### config.mk
export PLATFORM = asap7
export DESIGN_NAME = mem_port_arbiter
export DESIGN_NICKNAME = d
export VERILOG_FILES = /design/src/rtl/mem_if_pkg.sv /design/src/rtl/mem_port_arbiter_rr_arb2.sv /design/src/rtl/mem_port_arbiter.sv
export SDC_FILE = /design/constraint.sdc
export NUM_CORES = 1
export LEC_CHECK = 0
export BUFFER_PORTS_ARGS = -buffer_cell BUFx3_ASAP7_75t_R
export CAP_MARGIN = 20
export CORE_AREA = 1 1 55.9 56.1
export CORNER = TC
export CTS_BUF_LIST = BUFx4_ASAP7_75t_R BUFx8_ASAP7_75t_R BUFx16f_ASAP7_75t_R
export DETAILED_ROUTE_END_ITERATION = 12
export DIE_AREA = 0 0 56.9 57.1
export PLACE_DENSITY = 0.4
export SYNTH_ARGS = -nofsm -noshare
export SYNTH_HDL_FRONTEND = slang
export SYNTH_SLANG_ARGS = --single-unit
### constraint.sdc
# times in ps, capacitances in fF
create_clock -name clk_i -period 275 [get_ports clk_i]
set_clock_uncertainty 15 [all_clocks]
set_input_delay 27.5 -clock clk_i [delete_from_list [all_inputs] [get_ports clk_i]]
set_output_delay 27.5 -clock clk_i [all_outputs]
set_load 0.5 [all_outputs]
### src/rtl/mem_if_pkg.sv
// Shared types and constants for the cache-to-memory port arbiter.
package mem_if_pkg;

  typedef enum logic [1:0] {
    IDLE = 2'd0,
    BUSY = 2'd1,
    DONE = 2'd2
  } arb_state_e;

  localparam int LINE_W     = 256;
  localparam int MEM_ADDR_W = 32;

  localparam int DCACHE = 0;
  localparam int ICACHE = 1;

endpackage

### src/rtl/mem_port_arbiter_rr_arb2.sv
// Two-request round-robin picker: grants the port not granted last on a tie.
module rr_arb2
  import mem_if_pkg::*;
(
  input  logic [1:0] i_req,
  input  logic       i_last,
  input  logic       i_update,
  output logic [1:0] o_grant
);

  always_comb begin
    o_grant = 2'b00;
    if (i_update) begin
      case (i_req)
        2'b01:   o_grant = 2'b01;
        2'b10:   o_grant = 2'b10;
        // i_last is the index of the previous winner; ICACHE last means DCACHE now
        2'b11:   o_grant = i_last ? 2'b01 : 2'b10;
        default: o_grant = 2'b00;
      endcase
    end
  end

endmodule

### src/rtl/mem_port_arbiter.sv
// Shares one cache-line memory port between the dcache (port 0) and icache (port 1),
// one transaction at a time, with a sticky timeout flag.
module mem_port_arbiter
  import mem_if_pkg::*;
#(
  parameter int ADDR_W  = MEM_ADDR_W,
  parameter int DATA_W  = LINE_W,
  parameter int TIMEOUT = 64
) (
  input  logic              clk_i,
  input  logic              rst_i,
  input  logic              p0_enable_i,
  input  logic              p0_write_i,
  input  logic [ADDR_W-1:0] p0_addr_i,
  input  logic [DATA_W-1:0] p0_data_i,
  output logic [DATA_W-1:0] p0_data_o,
  output logic              p0_ack_o,
  input  logic              p1_enable_i,
  input  logic              p1_write_i,
  input  logic [ADDR_W-1:0] p1_addr_i,
  input  logic [DATA_W-1:0] p1_data_i,
  output logic [DATA_W-1:0] p1_data_o,
  output logic              p1_ack_o,
  output logic              mem_enable_o,
  output logic              mem_write_o,
  output logic [ADDR_W-1:0] mem_addr_o,
  output logic [DATA_W-1:0] mem_data_o,
  input  logic [DATA_W-1:0] mem_data_i,
  input  logic              mem_ack_i,
  output logic [1:0]        grant_o,
  output logic              err_o
);

  localparam int CNT_W = $clog2(TIMEOUT + 1);

  arb_state_e        r_state;
  arb_state_e        w_state_nxt;
  logic              r_last;
  logic [1:0]        r_grant;
  logic [ADDR_W-1:0] r_addr;
  logic [DATA_W-1:0] r_data;
  logic              r_write;
  logic [CNT_W-1:0]  r_cnt;
  logic              r_err;

  logic [1:0]        w_win;
  logic              w_start;
  logic              w_busy;
  logic [CNT_W-1:0]  w_cnt_nxt;

  rr_arb2 u_rr_arb2 (
    .i_req    ({p1_enable_i, p0_enable_i}),
    .i_last   (r_last),
    .i_update (r_state == IDLE),
    .o_grant  (w_win)
  );

  assign w_start   = |w_win;
  assign w_busy    = (r_state == BUSY);
  assign w_cnt_nxt = (r_cnt == CNT_W'(TIMEOUT)) ? r_cnt : r_cnt + 1'b1;

  always_ff @(posedge clk_i) begin
    if (rst_i) r_state <= IDLE;
    else       r_state <= w_state_nxt;
  end

  always_comb begin
    w_state_nxt = r_state;
    case (r_state)
      IDLE:    if (w_start) w_state_nxt = BUSY;
      BUSY:    if (mem_ack_i) w_state_nxt = DONE;
      DONE:    w_state_nxt = IDLE;
      default: w_state_nxt = IDLE;
    endcase
  end

  always_ff @(posedge clk_i) begin
    if (rst_i) begin
      r_last  <= 1'b1;
      r_grant <= 2'b00;
      r_addr  <= '0;
      r_data  <= '0;
      r_write <= 1'b0;
      r_cnt   <= '0;
      r_err   <= 1'b0;
    end else begin
      case (r_state)
        IDLE: if (w_start) begin
          r_grant <= w_win;
          r_last  <= w_win[ICACHE];
          r_addr  <= w_win[ICACHE] ? p1_addr_i  : p0_addr_i;
          r_data  <= w_win[ICACHE] ? p1_data_i  : p0_data_i;
          r_write <= w_win[ICACHE] ? p1_write_i : p0_write_i;
          // r_cnt holds the number of the current BUSY cycle, starting at 1
          r_cnt   <= CNT_W'(1);
        end
        BUSY: begin
          r_cnt <= w_cnt_nxt;
          if (!mem_ack_i && w_cnt_nxt == CNT_W'(TIMEOUT)) r_err <= 1'b1;
        end
        DONE:    r_grant <= 2'b00;
        default: ;
      endcase
    end
  end

  assign mem_enable_o = w_busy;
  assign mem_write_o  = w_busy & r_write;
  assign mem_addr_o   = r_addr;
  assign mem_data_o   = r_data;
  assign grant_o      = r_grant;
  assign err_o        = r_err;
  assign p0_ack_o     = w_busy & mem_ack_i & r_grant[DCACHE];
  assign p1_ack_o     = w_busy & mem_ack_i & r_grant[ICACHE];
  assign p0_data_o    = mem_data_i;
  assign p1_data_o    = mem_data_i;

endmodule

Word level (Yosys, flattened, before mapping):

Index checks and enable logic that the tools add are counted.

* register bits after elaboration: 302
* bits in latches: 0
* memory bits (writable): 0
* ROM bits: 0
* memories kept: 0

* add/subtract/negate cells: 1
* multiply operators: 0
* div/mod/pow operators: 0
* order comparisons: 0
* eq/ne operators: 9
* shifts and indexed selects: 0
* muxes and demuxes: 14
* bitwise logic cells: 4
* reductions and logical operators: 11

Operators by type and width (count)
* $mux 256: 1
* $mux 32: 1
* $eq 7x7->1 const B: 2
* $mux 7: 2
* $pmux 7 s2: 1
* $mux 2: 5
* $reduce_and 2->1: 5
* $pmux 2 s2: 2
* $add 7x1->7 const B: 1
* $eq 2x2->1 const B: 3
* $pmux 2 s3: 1
* $and 1x1->1: 4
* $eq 2x1->1 const B: 2
* $ne 2x2->1 const B: 2
* $reduce_bool 2->1: 2
* $logic_not 2->1: 1
* $reduce_or 2->1: 1
* $logic_and 1x1->1: 1
* $logic_not 1->1: 1
* $mux 1: 1

Logic depth before layout (Yosys ltp):

Gate-level depths: netlist (run 1).

* depth after elaboration: 6
* depth in mapped cells: 8

Cells and area by module:

Synthesis (run 1) repeated with hierarchy kept, for this count alone.

* cell total of the unflattened synthesis: 2530
* area, all modules: 271.888 µm²

Modules (own cells, without submodules)
* mem_port_arbiter: times used 1, cells an instance 2526, area each 271.538 µm², sequential area each 88.063 µm²
* rr_arb2: times used 1, cells an instance 4, area each 0.350 µm², sequential area each 0.000 µm²

Least setup slack after synthesis (run 1):

OpenSTA, ideal clock, no wires.

* path type: register to register
* start point: register r_state[0]
* end point: register r_cnt[6]
* setup time: 20.5 ps
* data arrival time: 235.0 ps
* data required time: 239.5 ps
* setup slack: 4.5 ps
* cell stages (with the launch flop): 7
* buffers on the path: 2
* clock period less this slack: 270.5 ps
* path through: DFFHQNx1 OA211x2 BUFx3 OA21x2 BUFx6f OA33x2 NAND2x2

* word-level cells in the longest chain between the ends: 5

RTL lines
* from (decl): line mem_port_arbiter.sv:36 `arb_state_e r_state;`
* from (signal assigned): line mem_port_arbiter.sv:64 `else r_state <= w_state_nxt;`
* $logic_not 2->1: line mem_port_arbiter.sv:54, mem_port_arbiter.sv:87
* $mux 2: line mem_port_arbiter_rr_arb2.sv:13 `if (i_update) begin`
* $reduce_or 2->1: line mem_port_arbiter.sv:58 `assign w_start = |w_win;`
* $ne 2x2->1 (no source line)
* $reduce_and 2->1 (no source line)
* to (signal assigned): line mem_port_arbiter.sv:98 `r_cnt <= w_cnt_nxt;`
* to (decl): line mem_port_arbiter.sv:43 `logic [CNT_W-1:0] r_cnt;`

Several ways; a longest one is shown, not always the timed one.
A chain may end at the register's enable or synchronous reset.

Worst setup path in the final report (run 1):

* start point: register r_state[1]
* end point: register r_data[16] (netlist: mem_data_o[16])

* word-level cells in the longest chain between the ends: 4

RTL lines
* $logic_not 2->1 *: line mem_port_arbiter.sv:54, mem_port_arbiter.sv:87
* $mux 2: line mem_port_arbiter_rr_arb2.sv:13
* $reduce_or 2->1: line mem_port_arbiter.sv:58
* $reduce_and 2->1 (no source line)
* to (signal assigned): line mem_port_arbiter.sv:92 `r_data <= w_win[ICACHE] ? p1_data_i : p0_data_i;`
* to (decl): line mem_port_arbiter.sv:41 `logic [DATA_W-1:0] r_data;`

Mark *: on every way between the ends. The rest lies on a longest branch, timed or not.

==> results_dict.tcl, run 1 <==
set metrics [dict create \
    status "complete, but fails checks" \
    violations "hold timing, setup timing" \
    worstSkewPairLatency_ps 84 \
    holdPathStages 4 \
    ant_nets 0 \
    antenna_cells 0 \
    ff2ff_setup_slack_ps -33 \
    min_path_type "in2reg" \
    num-fill-cells 11972 \
    ys_types 28 \
    root_buffer "BUFx16f" \
    crit_arrival_ps 359 \
    setup_viol 300 \
    rsz0062_at_grt "yes" \
    grt_max_degree 68 \
    clock-sinks 302 \
    avgSynthCellArea_um2 0.1134 \
    start_util 0.09669 \
    cp.required_ps 326 \
    first_pass_iters 4 \
    via_per_inst 6.576 \
    startpoint_type "register" \
    cts_tree "built" \
    hp-start "p1_data_i[107]" \
    fin_area_um2 504.8 \
    ys_seq_elements 302 \
    die_h_um 57.10 \
    area_growth_pct 73.60 \
    core_um2 3007 \
    portBuffers 877 \
    worstSetupPathType "reg2reg" \
    p_total_mw 5.057 \
    final_cell_mix "BUFx2, BUFx3, AOI21x1, DFFHQNx1, INVx1" \
    r2r-start "r_state[1]$_SDFFE_PP0P_" \
    wl_um 20160 \
    netlist_area_um2 290.8 \
    drive_gt1_frac 0.6721 \
    grt_use_total 0.06798 \
    htree_num_levels 1 \
    p_per_area_nw_per_um2 10020 \
    numCtsBuffers 22 \
    leakagePower_nw 491.7 \
    layout_commonest_cell "BUFx2" \
    timing.rr.end "mem_data_o[16]$_SDFFE_PP0P_" \
    tightest_slew_ps 197.7 \
    drtIter0Drc 474 \
    r2r_cells 10 \
    fin_ws_ps -33.08 \
    num_io_pins 1646 \
    ys_warn_count 1 \
    period_share 1.120 \
    crit_fanout 14 \
    cts_buffer_depth 3 \
    syn_inst 2564 \
    routedWlPerCell_um 3.874 \
    drv_cap 0 \
    die_area_um2 3249 \
    tns_ps -6550 \
    place.gp.congestion 0.5922 \
    ys_seq_area_frac 0.3029 \
    syn_nets 3403 \
    die_w_um 56.90 \
    clk_pin_slew_ps 16 \
    hpwlAfterDp_um 15500 \
    fp-row-count 203 \
    post_dp_cell_area_um2 346.3 \
    slew-limit-headroom 0.3823 \
    whs_ps -12.97 \
    grt_first_pass_wirelength_um 24390 \
    slew_violations 0 \
    ir_worst_vdd_v 0.004974 \
    cp-end-kind "register" \
    grt_pass1_vias 27405 \
    worst_hold_path.endpoint "mem_data_o[107]$_SDFFE_PP0P_" \
    nets 5416 \
    vias 34220 \
    min_period_ps 308.1 \
    overflow 0 \
    hold_viol 56 \
    fmax_mhz 3246 \
    remaining_drc_errors 0 \
]
## Yosys cell counts (all sizes together)
library cell,count,area (µm²)
OR2,4,0.3499
AND4,1,0.1021
OR4,1,0.1021
INV,303,13.27
NOR2,9,0.7873
AO21,292,25.54
NOR3,1,0.1604
OR5,1,0.1166
NAND2,4,0.4082
OAI21,5,0.5832
AND2,1,0.1458
OA21,11,1.123
AOI211,1,0.1750
DFFHQN,302,88.06
AND5,1,0.1166
AOI21,578,67.42
BUF,741,56.58
OA211,292,34.06
OA33,1,0.1458
OA222,1,0.1750
AND3,10,0.9914
OR3,4,0.3499
## worst max-delay path, cell delays in order (launching register included)
cell and delay, ps:
DFFHQNx1 56, BUFx3 23, BUFx6f 16, AND2x4 18, OAI21x1 17, BUFx10 29
BUFx6f 21, BUFx12f 18, BUFx12f 22, AO21x1 26, AOI21x1 13
## cells by family (layout without fill, tap and decap cells)
logic type,Yosys count,after routing,synth area share
buf+inv,1044,3073,0.2402
compound gates,1181,1181,0.4444
simple gates,37,37,0.01249
flops,302,302,0.3029
## registers in the layout, summed over array words and instances, names as in the netlist
name / count
mem_data_o: 256
mem_addr_o: 32
r_cnt: 7
grant_o: 2
r_state: 2
err_o: 1
r_last: 1
r_write: 1
## where the power goes
part | internal, mW | switching [mW]
Clock | 0.663 | 0.580
Sequential | 1.52 | 0.0870
Combinational | 1.25 | 0.954
## stage by stage
stage          std cells  setup slack [ps]  hold slack, ps  utilization
2_1_floorplan       2564             4.546           14.35            -
3_3_place_gp        3444            -21.40           37.22       0.1152
3_5_place_dp        3444            -22.19           37.61       0.1152
4_1_cts             4290            -28.37          -39.52       0.1438
5_1_grt             5204            -49.04          -18.20       0.1679
6_report            5204            -33.08          -12.97       0.1679
## per-layer routing
metal / up-vias / routed length (µm) / global-route usage
M1: 12193 / - / -
M2: 17902 / 7808 / 0.1329
M3: 2488 / 7421 / 0.1034
M4: 1193 / 2978 / 0.06684
M5: 393 / 1347 / 0.02771
M6: 51 / 452 / 0.01546
M7: - / 153 / 0.004040
## cell type report
cell class | instances | area, µm² | area share
Inverter | 303 | 13.40 | 0.02654
Multi-Input combinational cell | 1218 | 132.9 | 0.2633
Clock inverter | 7 | 1.648 | 0.003264
Tap cell | 611 | 17.82 | 0.03530
Timing Repair Buffer | 2730 | 242.5 | 0.4803
Sequential cell | 302 | 88.09 | 0.1745
Clock buffer | 33 | 8.471 | 0.01678
## worst max path at each step
stage,from,to
after floorplan,r_state[0]$_SDFFE_PP0P_,r_cnt[6]$_SDFFE_PP0P_
after detailed placement,r_state[0]$_SDFFE_PP0P_,mem_data_o[241]$_SDFFE_PP0P_
after CTS,r_state[0]$_SDFFE_PP0P_,p1_ack_o
after global placement,r_state[0]$_SDFFE_PP0P_,mem_data_o[241]$_SDFFE_PP0P_
after global routing,r_state[0]$_SDFFE_PP0P_,mem_data_o[177]$_SDFFE_PP0P_
final,r_state[1]$_SDFFE_PP0P_,mem_data_o[16]$_SDFFE_PP0P_
## what timing repair did
item	4_1_cts	5_1_grt
setup buffers	37	29
gates cloned	55	22
hold buffers	716	868
pin swaps	140	96
endpoints found under the setup margin	293	300
endpoints found under the hold margin	297	289
resized for setup	249	92
Power figures use the tool's default switching activity.
==> run 2, diff against run 1 <==
MAX_ROUTING_LAYER = M5   (was default)
SETUP_SLACK_MARGIN = 40.0   (was default)
==> run 2 against run 1 <==
Effect of this change:
- the flow still finishes with violations (hold timing, setup timing)
- global-route usage grew 2.0 points
- die area is the same
- sequential power is essentially flat
- non-clock buffer count grew 75
- cell area grew 2.3%
- clock power is essentially flat
- count of clock-buffer cells in the layout shrank 6
- critical path type unchanged
- largest cell class unchanged
- highest routed layer is now M5
==> results_dict.tcl, run 2 (synthesized netlist as in run 1, its figures left out) <==
set metrics [dict create \
    status "complete, but fails checks" \
    violations "hold timing, setup timing" \
    whs_ps -10.69 \
    multi_input_area_um2 133.1 \
    numCtsBuffers 23 \
    vias 34531 \
    largest_reg_flops 256 \
    min_path_type "in2reg" \
    dp_cells 3455 \
    period_share 1.150 \
    layout_commonest_cell "BUFx2" \
    crit_arrival_ps 369 \
    ant_nets 0 \
    overflow 0 \
    clock-sinks 302 \
    portBuffers 877 \
    routedWlPerCell_um 3.780 \
    final-seq-area_um2 88.09 \
    first_pass_iters 5 \
    p_per_area_nw_per_um2 10030 \
    hold_viol 29 \
    drv_cap 0 \
    slew_violations 0 \
    dp_slack_ps -16.66 \
    grt_first_pass_wirelength_um 24550 \
    post_dp_cell_area_um2 346.5 \
    wl_um 19960 \
    final_cell_count_no_fill 5281 \
    critPathMaxStageDelay_ps 55 \
    place.gp.congestion 0.6816 \
    slew-limit-headroom 0.5698 \
    cp.required_ps 328 \
    antenna_cells 0 \
    fmax_mhz 3163 \
    drive_gt1_frac 0.6799 \
    num-fill-cells 11844 \
    nets 5492 \
    grt_max_degree 44 \
    hpwlAfterDp_um 14890 \
    via_per_inst 6.539 \
    startpoint_type "register" \
    crit_slowest_cell "DFFHQNx1" \
    die_w_um 56.90 \
    worstSetupPathType "reg2reg" \
    final_util 0.1717 \
    cts_buffer_depth 3 \
    remaining_drc_errors 0 \
    tightest_slew_ps 137.7 \
    core_um2 3007 \
    cts_tree "built" \
    root_buffer "BUFx16f" \
    fp-row-count 203 \
    cp_top_family "buffers and inverters" \
    wl_m4_um 3091 \
    rsz0062_at_grt "yes" \
    worstSkewPairLatency_ps 91 \
    setup_viol 295 \
    htree_num_levels 1 \
    fin_area_um2 516.3 \
    critical_path_buf_inv_count 7 \
    cpMostUsedCell "BUFx12f" \
    leakagePower_nw 509.3 \
    ir_worst_vdd_v 0.005098 \
    die_h_um 57.10 \
    min_period_ps 316.2 \
    die_area_um2 3249 \
    wl_m3_um 7428 \
    crit_fanout 7 \
    start_util 0.09669 \
    final_cell_mix "BUFx2, BUFx3, AOI21x1, DFFHQNx1, INVx1" \
    crit_chain "BUFx3 -> AND2x4 -> OAI21x1 -> BUFx3 -> BUFx6f -> BUFx12f -> BUFx12f -> BUFx12f -> BUFx12f -> AO21x1 -> AOI21x1" \
    grt_pass1_vias 27825 \
    num_io_pins 1646 \
    cp-end-kind "register" \
    wl_m2_um 8182 \
    grt_use_total 0.08788 \
    drtIter0Drc 525 \
    clk_pin_slew_ps 18 \
    area_growth_pct 77.58 \
    fin_ws_ps -41.19 \
]
run 2: worst register-to-register path: stages, from the launching register on:
cell,delay (ps)
DFFHQNx1,55
BUFx3,24
AND2x4,20
OAI21x1,16
BUFx3,26
BUFx6f,18
BUFx12f,17
BUFx12f,19
BUFx12f,29
BUFx12f,18
AO21x1,24
AOI21x1,13
run 2: layout make-up:
type | count | area share
well taps | 611 | 0.03451
multi-input cells | 1218 | 0.2577
flip-flops and latches | 302 | 0.1706
inverters | 303 | 0.02615
clock buffers | 27 | 0.01522
repair buffers | 2805 | 0.4922
clock inverters | 15 | 0.003614
run 2: per-layer routing:
layer | up-vias | global-route usage | share of wire
M4 | 1521 | 0.05996 | 0.15
M6 | 0 | - | 0
M7 | - | - | 0
M5 | 0 | 0.02510 | 0.063
M2 | 18096 | 0.1496 | 0.41
M1 | 12346 | - | -
M3 | 2568 | 0.1044 | 0.37
run 2: power breakdown:
group	total, mW	internal, mW	switching (mW)
clock	1.26	0.642	0.620
combinational	2.31	1.33	0.982
sequential	1.61	1.52	0.0886
total	5.18	3.49	1.69
run 2: repair_timing:
action,4_1_cts,5_1_grt
endpoints found under the setup margin,398,320
hold buffers,732,881
endpoints found under the hold margin,298,288
gates resized for setup,386,60
gates cloned,79,7
setup buffers,69,16
pin swaps,95,26
run 2: path summary, 6_finish.rpt:
| kind | end | from | slack (ps) | depth (start not counted) |
|---|---|---|---|---|
| max reg2reg | mem_data_o[18]$_SDFFE_PP0P_ | r_state[0]$_SDFFE_PP0P_ | -41 | 11 |
| max | mem_data_o[18]$_SDFFE_PP0P_ | r_state[0]$_SDFFE_PP0P_ | -41 | 11 |
| min | mem_data_o[136]$_SDFFE_PP0P_ | p1_data_i[136] | -11 | 4 |
| min reg2reg | mem_data_o[181]$_SDFFE_PP0P_ | mem_data_o[181]$_SDFFE_PP0P_ | 51 | 2 |
run 2: stage by stage:
step / total power, mW / hold WS [ps] / TNS [ps]
finish: 5.181 / -10.69 / -8558
global route: 5.372 / -15.56 / -12576
CTS: 4.956 / -46.70 / -10095
detailed placement: 3.152 / 37.69 / -1495
global placement: 3.154 / 37.41 / -2174
floorplan: 2.655 / 14.35 / 0
==> run 3, diff against run 2 <==
SETUP_SLACK_MARGIN = 50.0   (was 40.0)
SKIP_LAST_GASP = 1   (was default)
==> run 3 against run 2 <==
Effect of this change:
- the flow still finishes with violations (hold timing, setup timing)
- core utilization is 0.68 points lower
- power is 4.1% lower
- sequential share of layout area is 0.70 points higher
- fmax grew 1.6%
- critical endpoint is now mem_data_o[221]$_SDFFE_PP0P_
- largest power group unchanged
- highest routed layer unchanged
==> results_dict.tcl, run 3 (synthesized netlist as in run 1, its figures left out) <==
set metrics [dict create \
    final_cell_mix "BUFx2, BUFx3, AOI21x1, DFFHQNx1, INVx1" \
    wl_m4_um 3120 \
    hold_viol 1 \
    drtIter0Drc 529 \
    ir_worst_vdd_v 0.005137 \
    worstSetupPathType "reg2reg" \
    cts_buffer_depth 3 \
    startpoint_type "register" \
    area_growth_pct 70.58 \
    post_dp_cell_area_um2 346.4 \
    die_area_um2 3249 \
    drv_cap 0 \
    top_layer "M5" \
    portBuffers 877 \
    r2r_cells 9 \
    clk_pin_slew_ps 17 \
    hp-start "p1_data_i[123]" \
    largest_reg_flops 256 \
    num-fill-cells 11794 \
    period_share 1.131 \
    wl_m2_um 7665 \
    cts_tree "built" \
    final-seq-area_um2 88.09 \
    rsz0062_at_grt "yes" \
    remaining_drc_errors 0 \
    p_total_mw 4.967 \
    tightest_slew_ps 102.1 \
    fp-row-count 203 \
    routedWlPerCell_um 3.676 \
    multi_input_area_um2 132.9 \
    fin_area_um2 496.0 \
    grt_pass1_vias 26878 \
    layout_commonest_cell "BUFx2" \
    hpwlAfterDp_um 14650 \
    slew-limit-headroom 0.6808 \
    holdPathStages 4 \
    tns_ps -7205 \
    whs_ps -0.01171 \
    fin_ws_ps -36.10 \
    fmax_mhz 3214 \
    cp-end-kind "register" \
    ant_nets 0 \
    die_h_um 57.10 \
    num_io_pins 1646 \
    via_per_inst 6.510 \
    status "complete, but fails checks" \
    wl_um 19070 \
    nets 5399 \
    place.gp.congestion 0.7104 \
    crit_arrival_ps 363 \
    violations "hold timing, setup timing" \
    min_period_ps 311.1 \
    overflow 0 \
    htree_num_levels 1 \
    leakagePower_nw 474.1 \
    antenna_cells 0 \
    clock-sinks 302 \
    crit_fanout 28 \
    r2r-start "r_state[0]$_SDFFE_PP0P_" \
    start_util 0.09669 \
    wl_m3_um 6983 \
    vias 33761 \
    grt_first_pass_wirelength_um 22850 \
    min_path_type "in2reg" \
    first_pass_iters 4 \
    setup_viol 295 \
    cp.required_ps 327 \
    slew_violations 0 \
    ff2ff_setup_slack_ps -36 \
    drive_gt1_frac 0.6708 \
    grt_max_degree 56 \
    root_buffer "BUFx16f" \
    grt_use_total 0.08106 \
    p_per_area_nw_per_um2 10010 \
    timing.rr.end "mem_data_o[221]$_SDFFE_PP0P_" \
    worst_hold_path.endpoint "mem_data_o[123]$_SDFFE_PP0P_" \
    numCtsBuffers 21 \
    worstSkewPairLatency_ps 83 \
    core_um2 3007 \
    die_w_um 56.90 \
]
[run 3: cell types whose count changed in the layout (fill, tap and decap cells not counted), moves of 3 or more]
cell / before / now
BUFx10: 1 / 4
BUFx4: 3 / 13
BUFx8: 3 / 6
BUFx6f: 92 / 80
INVx2: 8 / 2
INVx5: 6 / 1
BUFx12f: 142 / 76
BUFx3: 939 / 958
BUFx2: 1614 / 1573
INVx1: 294 / 300
[run 3: critical path: stages (launching register included)]
cell and delay [ps]:
DFFHQNx1 55, BUFx3 23, BUFx6f 16, AND2x4 19, OAI21x1 17, BUFx10 30, BUFx6f 24, BUFx12f 34
AO21x1 28, AOI21x1 14
[run 3: layout make-up]
cell class | count | share of cell area
clock buffers | 29 | 0.01655
clock inverters | 9 | 0.002734
inverters | 303 | 0.02698
multi-input cells | 1218 | 0.2680
flip-flops and latches | 302 | 0.1776
well taps | 611 | 0.03592
repair buffers | 2714 | 0.4722
[run 3: layer usage]
layer | vias up | global-route usage
M1 | 12158 | -
M3 | 2571 | 0.09498
M6 | 0 | -
M4 | 1467 | 0.05766
M2 | 17565 | 0.1364
M7 | - | -
M5 | 0 | 0.02427
[run 3: power breakdown]
group          internal, mW  switching [mW]  leakage (nW)
combinational          1.20           0.944           391
sequential             1.52          0.0848          68.6
clock                 0.649           0.569          14.0
total                  3.37            1.60           474
[run 3: metrics by stage]
stage | util | setup slack, ps | std cells
final | 0.1649 | -36.10 | 5186
after global routing | 0.1649 | -47.39 | 5186
after CTS | 0.1384 | -27.65 | 4236
after detailed placement | 0.1152 | -30.29 | 3461
after global placement | 0.1152 | -28.65 | 3461
after floorplan | - | 7.657 | 2564
[run 3: how the worst max path moves through the flow]
stage / start / to / slack, ps / depth (start not counted)
floorplan: r_state[0]$_SDFFE_PP0P_ / r_cnt[6]$_SDFFE_PP0P_ / 8 / 6
global placement: r_state[1]$_SDFFE_PP0P_ / mem_data_o[93]$_SDFFE_PP0P_ / -29 / 5
detailed placement: r_state[1]$_SDFFE_PP0P_ / mem_addr_o[20]$_SDFFE_PP0P_ / -30 / 5
CTS: r_state[1]$_SDFFE_PP0P_ / p1_ack_o / -28 / 5
global route: r_state[0]$_SDFFE_PP0P_ / mem_data_o[88]$_SDFFE_PP0P_ / -47 / 9
finish: r_state[0]$_SDFFE_PP0P_ / mem_data_o[221]$_SDFFE_PP0P_ / -36 / 9
[run 3: repair_timing]
action,in CTS,in global routing
hold buffers,707,865
pin swaps,19,21
setup endpoints to repair,542,451
gates cloned,12,37
endpoints found under the hold margin,297,288
setup buffers,18,48
resized for setup,103,145
